## config.mk

```make
export PLATFORM = asap7
export DESIGN_NAME = seq_multiplier
export DESIGN_NICKNAME = d
export VERILOG_FILES = /design/src/rtl/seq_multiplier.sv
export SDC_FILE = /design/constraint.sdc
export NUM_CORES = 1
export LEC_CHECK = 0
export BUFFER_PORTS_ARGS = -buffer_cell BUFx2_ASAP7_75t_R
export CORE_UTILIZATION = 54
export CORNER = BC
export CTS_CLUSTER_SIZE = 28
export DETAILED_ROUTE_END_ITERATION = 6
export HOLD_SLACK_MARGIN = 8.0
export PLACE_DENSITY = 0.78
export SETUP_SLACK_MARGIN = 2.0
export SLEW_MARGIN = 20
export SYNTH_ARGS = -nofsm -noshare
export SYNTH_HDL_FRONTEND = slang
export SYNTH_SLANG_ARGS = --single-unit
```

## constraint.sdc

```tcl
# times in ps, capacitances in fF
create_clock -name clk -period 288 [get_ports clk]
set_input_delay 57.6 -clock clk [delete_from_list [all_inputs] [get_ports clk]]
set_output_delay 57.6 -clock clk [all_outputs]
set_load 0.5 [all_outputs]
```

## src/rtl/seq_multiplier.sv

```systemverilog
// ---------------------------------------------------------------------------
// seq_multiplier
//
// Sequential shift-add multiplier. It retires one multiplier bit per clock, so
// a product takes WIDTH cycles. A runtime mode selects unsigned or two's
// complement operands. Signed operands are multiplied as magnitudes, and the
// sign is applied on the final cycle.
//
// Ports:
//   clk          system clock, rising edge
//   rst          synchronous, active-high reset
//   start        request, sampled only while busy=0
//   signed_mode  1 = two's complement operands, 0 = unsigned (sampled with start)
//   a            multiplicand (sampled with start)
//   b            multiplier   (sampled with start)
//   busy         high while a multiplication is in progress
//   done         single-cycle pulse, product valid
//   product      2*WIDTH-bit result, held until the next operation completes
// ---------------------------------------------------------------------------
module seq_multiplier #(
  parameter int WIDTH = 4
) (
  input  logic                 clk,
  input  logic                 rst,
  input  logic                 start,
  input  logic                 signed_mode,
  input  logic [WIDTH-1:0]     a,
  input  logic [WIDTH-1:0]     b,
  output logic                 busy,
  output logic                 done,
  output logic [2*WIDTH-1:0]   product
);

  localparam int PW = 2 * WIDTH;
  localparam int CW = $clog2(WIDTH);

  typedef enum logic {
    IDLE = 1'b0,
    CALC = 1'b1
  } state_t;

  state_t          state, state_next;
  logic [PW-1:0]   mcand;     // multiplicand, shifted left once per step
  logic [WIDTH-1:0] mplier;   // multiplier, shifted right once per step
  logic [PW-1:0]   acc;
  logic [CW-1:0]   cnt;
  logic            neg;

  logic            accept;
  logic            last;
  logic [WIDTH-1:0] a_mag, b_mag;
  logic [PW-1:0]   sum;

  assign accept = (state == IDLE) && start;
  assign last   = (state == CALC) && (cnt == CW'(WIDTH - 1));

  // The magnitude of the most negative value is 2^(WIDTH-1). It fits
  // exactly in WIDTH unsigned bits, so no extra bit is needed.
  assign a_mag = (signed_mode && a[WIDTH-1]) ? (~a + WIDTH'(1)) : a;
  assign b_mag = (signed_mode && b[WIDTH-1]) ? (~b + WIDTH'(1)) : b;

  // The partial sum for this step. On the last step it is the final magnitude.
  assign sum = acc + (mplier[0] ? mcand : '0);

  // State register
  // NOTE: sequential state uses non-blocking (<=) assignments so that every
  // flop samples pre-edge values, whatever order the blocks are evaluated in.
  always_ff @(posedge clk) begin
    if (rst) state <= IDLE;
    else     state <= state_next;
  end

  // Next-state logic
  // NOTE: give every always_comb output a default first. Then no path leaves
  // it unassigned, and synthesis cannot infer a latch.
  always_comb begin
    state_next = state;
    case (state)
      IDLE: if (start) state_next = CALC;
      CALC: if (last)  state_next = IDLE;
      default:         state_next = IDLE;
    endcase
  end

  // Output logic
  always_comb begin
    busy = (state == CALC);
  end

  // Datapath
  always_ff @(posedge clk) begin
    if (rst) begin
      mcand   <= '0;
      mplier  <= '0;
      acc     <= '0;
      cnt     <= '0;
      neg     <= 1'b0;
      product <= '0;
      done    <= 1'b0;
    end else begin
      done <= last;
      if (accept) begin
        mcand  <= {{WIDTH{1'b0}}, a_mag};
        mplier <= b_mag;
        neg    <= signed_mode && (a[WIDTH-1] ^ b[WIDTH-1]);
        acc    <= '0;
        cnt    <= '0;
      end else if (state == CALC) begin
        acc    <= sum;
        mcand  <= mcand << 1;
        mplier <= mplier >> 1;
        cnt    <= cnt + CW'(1);
        // Negating zero yields zero, so a zero operand never gives a negative zero.
        if (last) product <= neg ? (~sum + PW'(1)) : sum;
      end
    end
  end

endmodule

```

==> results.json, run 1 <==
{
  "clock-skew-final_ps": 3.14,
  "fmax_ghz": 3.64,
  "cts_buffers": 5,
  "portBuffers": 21,
  "wl_m2_um": 207,
  "finalHoldViolations": 0,
  "clock-sinks": 33,
  "synth-seq-cells": 33,
  "power_density_nw_per_um2": 10800,
  "finalCritPeriodShare_pct": 95.4,
  "synth_nets": 251,
  "first_global_vias": 1926,
  "dp_cells": 304,
  "hold_ws_ps": 35.6,
  "wirelength_um": 485,
  "die_h_um": 9.55,
  "setup_violations": 0,
  "die_x_um": 9.55,
  "cts_tree": "built",
  "synth_area_leaders": "DFFHQNx1 31%, XNOR2x2 7.8%, OA211x2 6.1%, OA21x2 6.0%, OR3x1 4.0%",
  "path_class": "reg2reg",
  "firstDrtPassIters": 4,
  "worstPathArrival_ps": 300,
  "worstSkewPairLatency_ps": 38,
  "cts_resized": 0,
  "synth_ff_type": "DFFHQNx1",
  "gp_congestion": 0.515,
  "maxSlewViolCount": 0,
  "m3RoutedLength_um": 226,
  "relSlewSlack_pct": 78.8,
  "rsz0062_at_grt": "false",
  "drcViolationCount": 0,
  "dp_hpwl_um": 367,
  "clk_pin_slew_worst_paths_ps": 24,
  "synth_commonest_cells": "33 x DFFHQNx1, 22 x INVx1, 18 x OA21x2, 16 x OA211x2, 15 x XNOR2x2",
  "clockRootBuffer": "BUFx2",
  "drt-wirelength-per-cell_um": 1.55,
  "crit_fanout": 4,
  "via_count": 2067,
  "cts_buffer_depth": 2,
  "ir_drop_mv": 2.23,
  "period_needed_ps": 275,
  "num_antenna_cells": 0,
  "start_util_pct": 56.2,
  "postCtsSetupBuffers": 0,
  "postRouteAntennaNets": 0,
  "leakage_nw": 22.5,
  "drt_iter0_markers": 76,
  "ios": 22,
  "grt_max_degree": 28,
  "synth_cell_types": 33,
  "synth_area_leader_cell": "DFFHQNx1",
  "wl_m4_um": 35,
  "synthCells": 238,
  "critPathRequiredTime_ps": 314,
  "maxCapViolations": 0,
  "async_reset_ff_share_pct": 0,
  "syn_avg_cell_area_um2": 0.129,
  "critPathLaunchType": "flip-flop",
  "track_usage_pct": 7.01,
  "post_layout_nonfiller_instances": 312,
  "tightest_slew_ps": 67.7,
  "placed_area_um2": 33.2,
  "grt_pass1_wl_um": 823,
  "drive_gt1_share_pct": 44.2,
  "grt-ovfl-total": 0,
  "coreArea_um2": 54.7,
  "syn_area_um2": 30.8,
  "hold_class": "reg2reg",
  "row_count": 27,
  "status": "finished clean",
  "synth_warnings": 1,
  "yosysMostFrequentCell": "DFFHQNx1",
  "end_kind": "flip-flop",
  "h-tree-depth": 2,
  "setup_tns_ps": 0,
  "final_nets": 270,
  "dieArea_um2": 91.2,
  "ctsHoldBuffers": 0,
  "seq_area_frac_synth_pct": 31.3,
  "netlist.area_leader.share_pct": 31.3,
  "syn_to_final_growth_pct": 10.2,
  "final_area_um2": 33.9,
  "viasPerCell": 6.63
}
report_power, final:
part	switching [mW]	internal (mW)	total, mW
sequential	0.00761	0.179	0.187
clock	0.0638	0.0507	0.114
combinational	0.0320	0.0323	0.0643
total	0.103	0.262	0.366
path summary, 6_finish.rpt:
path                end       start  cells after the start  slack [ps]
min reg2reg  product[4]  product[4]                      1          36
max reg2reg  product[7]      acc[0]                      9          13
max          product[7]      acc[0]                      9          13
min          product[4]  product[4]                      1          36
logic make-up after synthesis:
kind of cell             synth area share [%]
flip-flops                               31.3
AND/OR/NAND/NOR                          21.2
AO/OA/AOI/OAI                            28.6
buffers and inverters                    6.63
adder cells (fa/ha/maj)                 0.663
XOR/XNOR                                 11.7
registers in the layout (all words and copies together) (netlist names):
name and flops:
busy 1, acc 8, neg 1, done 1
product 8, cnt 2, mplier 4, mcand 8
per-layer routing:
metal / vias up / part of all wire, % / track usage [%]
M1: 853 / - / -
M4: 17 / 7.2 / 1.88
M3: 85 / 47 / 13.2
M6: 0 / 0 / 0
M5: 0 / 2.9 / 2.59
M7: - / 0 / 0
M2: 1112 / 43 / 16.6
cell type report:
cell class              instances  area [um2]
inverters                      22       0.962
multi-input cells             170        19.1
well taps                      54        1.57
clock buffers                   6       0.598
fillers                       304        20.8
repair buffers                 25        1.88
flip-flops and latches         33        9.62
clock inverters                 2       0.146
placed cells by master (no fill, tap or decap):
cell type / count
DFFHQNx1: 33
BUFx2: 26
INVx1: 22
OA21x2: 18
OA211x2: 16
XNOR2x2: 15
OR3x1: 14
OR2x2: 13
NAND2x1: 13
NOR2x1: 13
AND3x1: 11
AO21x1: 10
OAI21x1: 8
AND2x2: 6
OAI22x1: 6
XNOR2x1: 4
BUFx3: 4
AOI21x1: 3
OA22x2: 3
XOR2x2: 3
AO31x2: 2
OR4x1: 2
INVx3: 2
OR3x2: 1
OA222x2: 1
AOI211x1: 1
AO21x2: 1
AO221x1: 1
AOI221x1: 1
OA33x2: 1
OA31x2: 1
AND4x1: 1
FAx1: 1
BUFx12: 1
critical path, stage by stage (launching register included):
cell,delay [ps]
DFFHQNx1,50
OR3x2,35
FAx1,55
INVx1,10
AO21x1,22
AND3x1,16
OA211x2,29
AO31x2,17
XNOR2x1,16
OAI22x1,11
metrics by stage:
step	power [mW]	setup WS [ps]	utilization, %
final	0.366	13.3	62.0
after global routing	0.375	2.53	62.0
after CTS	0.367	12.0	62.0
after detailed placement	0.258	17.3	60.6
after global placement	0.258	23.0	60.6
after floorplan	0.250	5.39	-
Note: power is estimated with default switching activity, not from simulation.
==> inputs of run 2 (changes only) <==
- MAX_ROUTING_LAYER: not set -> M5
==> results.json, run 2 (synthesized netlist as in run 1, its figures left out) <==
{
  "rsz0062_at_grt": "false",
  "wirelength_um": 484,
  "final_common_cell": "DFFHQNx1",
  "crit_fanout": 4,
  "fin_ws_ps": 12.5,
  "switching_power_mw": 0.104,
  "ios": 22,
  "drt-wirelength-per-cell_um": 1.55,
  "hold_class": "reg2reg",
  "hold_start": "product[4]",
  "p_total_mw": 0.366,
  "final_cell_mix": "33 x DFFHQNx1, 26 x BUFx2, 22 x INVx1",
  "cts_tree": "built",
  "drcViolationCount": 0,
  "r2r-end": "product[7]",
  "min_to": "product[4]",
  "cts_resized": 0,
  "clock-sinks": 33,
  "crit_buf_inv": 1,
  "multiInputGateArea_um2": 19.1,
  "worstSkewPairLatency_ps": 39,
  "track_usage_pct": 9.40,
  "top_regs": "acc: 8 flops, mcand: 8 flops, product: 8 flops",
  "row_count": 27,
  "end_kind": "flip-flop",
  "ctsHoldBuffers": 0,
  "dieArea_um2": 91.2,
  "wl_m2_um": 205,
  "maxCapViolations": 0,
  "gp_congestion": 0.544,
  "cts_buffer_depth": 2,
  "power_density_nw_per_um2": 10800,
  "die_h_um": 9.55,
  "path_class": "reg2reg",
  "m3RoutedLength_um": 225,
  "maxSlewViolCount": 0,
  "crit_start": "acc[0]",
  "h-tree-depth": 2,
  "fmax_ghz": 3.63,
  "p_sw_share_pct": 28.4,
  "die_x_um": 9.55,
  "final_nets": 270,
  "place_ws_ps": 17.8,
  "setup_tns_ps": 0,
  "crit_family": "compound AO/OA/AOI/OAI gates",
  "first_global_vias": 1934,
  "via_count": 2083,
  "firstDrtPassIters": 3,
  "worst_hold_path.num_cells": 1,
  "period_needed_ps": 276,
  "finalCritPeriodShare_pct": 95.7,
  "cpMaxStageDelayCell": "FAx1",
  "ir_drop_mv": 3.15,
  "start_util_pct": 56.2,
  "grt_max_degree": 28,
  "setup_violations": 0,
  "wl_m4_um": 38,
  "tightest_slew_ps": 70.2,
  "critPathLaunchType": "flip-flop",
  "num_antenna_cells": 0,
  "grt_pass1_wl_um": 849,
  "drt_iter0_markers": 109,
  "dp_hpwl_um": 364,
  "rrSetupSlack_ps": 12,
  "power.share.combinational_pct": 17.6,
  "rr_worst_depth": 9,
  "seq_area_um2": 9.62,
  "coreArea_um2": 54.7,
  "relSlewSlack_pct": 78.1,
  "clock-skew-final_ps": 3.42,
  "status": "finished clean",
  "critPathRequiredTime_ps": 314,
  "seqPwrFrac_pct": 51.0,
  "rr_startpoint": "acc[0]",
  "syn_to_final_growth_pct": 10.2,
  "finalHoldViolations": 0,
  "postCtsSetupBuffers": 0,
  "drive_gt1_share_pct": 44.2,
  "worstPathArrival_ps": 302,
  "p_int_mw": 0.262,
  "clk_pin_slew_worst_paths_ps": 24,
  "pwr-share-clk_pct": 31.4,
  "clockRootBuffer": "BUFx2",
  "postRouteAntennaNets": 0,
  "critPathMaxStageDelay_ps": 55,
  "fill_cells": 301,
  "leakage_nw": 22.5,
  "cts_buffers": 5,
  "grt-ovfl-total": 0,
  "viasPerCell": 6.68,
  "path_cells": "OR3x2 > FAx1 > INVx1 > AO21x1 > AND3x1 > OA211x2 > AO31x2 > XNOR2x1 > OAI22x1",
  "portBuffers": 21
}
==> run 2: cell counts in the layout (fill, tap and decap cells not counted) <==
Identical to the previous run, type by type.
==> run 2: power groups by stage <==
stage | logic (mW) | registers, mW | clock network [mW]
global route | 0.0673 | 0.188 | 0.121
detailed placement | 0.0642 | 0.194 | 0
global placement | 0.0639 | 0.194 | 0
floorplan | 0.0585 | 0.191 | 0
CTS | 0.0644 | 0.187 | 0.117
finish | 0.0644 | 0.187 | 0.115
==> run 2: worst max path at each step <==
stage	depth (start not counted)	slack, ps	to
floorplan	12	5	product[7]
global placement	10	23	product[7]
detailed placement	9	18	product[7]
CTS	9	12	product[7]
global route	9	2	product[7]
finish	9	12	product[7]
==> run 2: cell type report <==
cell class	instances	share of cell area [%]
Clock inverter	2	0.430
Multi-Input combinational cell	170	56.4
Clock buffer	6	1.76
Sequential cell	33	28.4
Timing Repair Buffer	25	5.55
Tap cell	54	4.64
Inverter	22	2.84
==> run 2: stage by stage <==
step	std cells	cell area (um2)	utilization [%]	hold slack, ps
2_1_floorplan	238	30.8	-	34.0
3_3_place_gp	304	33.2	60.6	34.8
3_5_place_dp	304	33.2	60.6	35.3
4_1_cts	312	33.9	62.0	35.5
5_1_grt	312	33.9	62.0	35.5
6_report	312	33.9	62.0	35.7
==> run 2: layer usage <==
metal | part of all wire [%] | GRT usage (%)
M6 | 0 | -
M5 | 3.1 | 2.26
M4 | 7.9 | 2.30
M7 | 0 | -
M2 | 42 | 17.2
M3 | 46 | 13.4
==> inputs of run 3 (changes only) <==
- CELL_PAD_IN_SITES_DETAIL_PLACEMENT: not set -> 1
- CELL_PAD_IN_SITES_GLOBAL_PLACEMENT: not set -> 1
- CORE_UTILIZATION: 54 -> 43
- MAX_ROUTING_LAYER: M5 -> not set
- PLACE_DENSITY: 0.78 -> not set
- PLACE_DENSITY_LB_ADDON: not set -> 0.1
==> results.json, run 3 (synthesized netlist as in run 1, its figures left out) <==
{
  "status": "finished clean",
  "final_area_um2": 34.8,
  "portBuffers": 21,
  "postCtsSetupBuffers": 0,
  "postRouteAntennaNets": 0,
  "path_cells": "BUFx3 > OR3x1 > OA211x2 > OA21x2 > OR3x1 > OA211x2 > XNOR2x1 > XNOR2x1 > OAI22x1",
  "path_class": "reg2reg",
  "crit_buf_inv": 1,
  "worstSkewPairLatency_ps": 40,
  "coreArea_um2": 70.5,
  "maxSlewViolCount": 0,
  "grt_pass1_wl_um": 933,
  "clk_pin_slew_worst_paths_ps": 25,
  "p_int_mw": 0.328,
  "wl_m2_um": 251,
  "pwr-share-clk_pct": 41.9,
  "final_cell_mix": "33 x DFFHQNx1, 26 x BUFx2, 22 x INVx1",
  "setup_tns_ps": 0,
  "top_regs": "acc: 8 flops, mcand: 8 flops, product: 8 flops",
  "row_count": 31,
  "h-tree-depth": 2,
  "critPathRequiredTime_ps": 314,
  "crit_fanout": 20,
  "multiInputGateArea_um2": 19.1,
  "critPathLaunchType": "flip-flop",
  "ir_drop_mv": 2.34,
  "drcViolationCount": 0,
  "end_kind": "flip-flop",
  "power_density_nw_per_um2": 12500,
  "seq_area_um2": 9.62,
  "final_common_cell": "DFFHQNx1",
  "drt-wirelength-per-cell_um": 1.72,
  "wirelength_um": 553,
  "die_x_um": 10.5,
  "crit_family": "compound AO/OA/AOI/OAI gates",
  "cts_buffers": 5,
  "num_antenna_cells": 0,
  "cts_resized": 0,
  "fin_ws_ps": 17.1,
  "rsz0062_at_grt": "false",
  "rr_startpoint": "mplier[0]",
  "firstDrtPassIters": 2,
  "wl_m4_um": 31,
  "seqPwrFrac_pct": 43.0,
  "finalHoldViolations": 0,
  "placed_area_um2": 33.5,
  "dp_hpwl_um": 417,
  "fin_util_pct": 49.3,
  "hold_start": "product[7]",
  "cts_tree": "built",
  "track_usage_pct": 6.50,
  "start_util_pct": 43.7,
  "period_needed_ps": 271,
  "finalCritPeriodShare_pct": 94.1,
  "clock-skew-final_ps": 4.18,
  "final_nets": 271,
  "cts_buffer_depth": 2,
  "clock-sinks": 33,
  "maxCapViolations": 0,
  "crit_start": "mplier[0]",
  "worstPathArrival_ps": 297,
  "dieArea_um2": 109,
  "relSlewSlack_pct": 64.8,
  "die_h_um": 10.5,
  "viasPerCell": 6.44,
  "grt_max_degree": 28,
  "switching_power_mw": 0.105,
  "syn_to_final_growth_pct": 12.9,
  "grt-ovfl-total": 0,
  "power.share.combinational_pct": 15.1,
  "drive_gt1_share_pct": 44.4,
  "p_total_mw": 0.433,
  "clockRootBuffer": "BUFx2",
  "first_global_vias": 1995,
  "ios": 22,
  "setup_violations": 0,
  "critPathMaxStageDelay_ps": 45,
  "fmax_ghz": 3.69,
  "tightest_slew_ps": 113,
  "via_count": 2067,
  "drt_iter0_markers": 49,
  "m3RoutedLength_um": 255,
  "gp_congestion": 0.536,
  "p_sw_share_pct": 24.3,
  "hold_class": "reg2reg",
  "leakage_nw": 23.3,
  "place_ws_ps": 25.5,
  "fill_cells": 470,
  "cpMaxStageDelayCell": "DFFHQNx1",
  "ctsHoldBuffers": 0
}
## run 3: worst register-to-register path: stages (launching register included)
cell and delay [ps]:
DFFHQNx1 45, BUFx3 28, OR3x1 42, OA211x2 35, OA21x2 13, OR3x1 19, OA211x2 29, XNOR2x1 20
XNOR2x1 19, OAI22x1 11
## run 3: cell type report
| class | count | area share (%) |
|---|---|---|
| Sequential cell | 33 | 27.7 |
| Timing Repair Buffer | 26 | 5.66 |
| Inverter | 22 | 2.77 |
| Tap cell | 62 | 5.20 |
| Clock buffer | 8 | 3.65 |
| Multi-Input combinational cell | 170 | 55.0 |
## run 3: per-stage QoR
step / cells / hold WS (ps)
floorplan: 238 / 34.0
global placement: 313 / 35.0
detailed placement: 313 / 35.2
CTS: 321 / 35.7
global route: 321 / 34.5
finish: 321 / 35.7
## run 3: routing by layer
| layer | vias to the layer above | share of wire [%] | global-route usage (%) |
|---|---|---|---|
| M2 | 1134 | 45 | 15.4 |
| M6 | 0 | 0 | 0 |
| M1 | 854 | - | - |
| M4 | 16 | 5.6 | 2.17 |
| M3 | 63 | 46 | 12.3 |
| M5 | 0 | 2.5 | 1.72 |
| M7 | - | 0 | 0 |
## run 3: worst paths after layout
| check | to | cells after the start | slack, ps |
|---|---|---|---|
| hold / removal | product[7] | 1 | 36 |
| setup / recovery | product[7] | 9 | 17 |
| setup reg to reg | product[7] | 9 | 17 |
| hold reg to reg | product[7] | 1 | 36 |
## run 3: power groups by stage
stage                     sequential (mW)  clock [mW]  combinational [mW]
final                               0.186       0.181              0.0653
after global routing                0.187       0.189              0.0685
after CTS                           0.186       0.183              0.0658
after detailed placement            0.193           0              0.0656
after global placement              0.193           0              0.0655
after floorplan                     0.191           0              0.0585
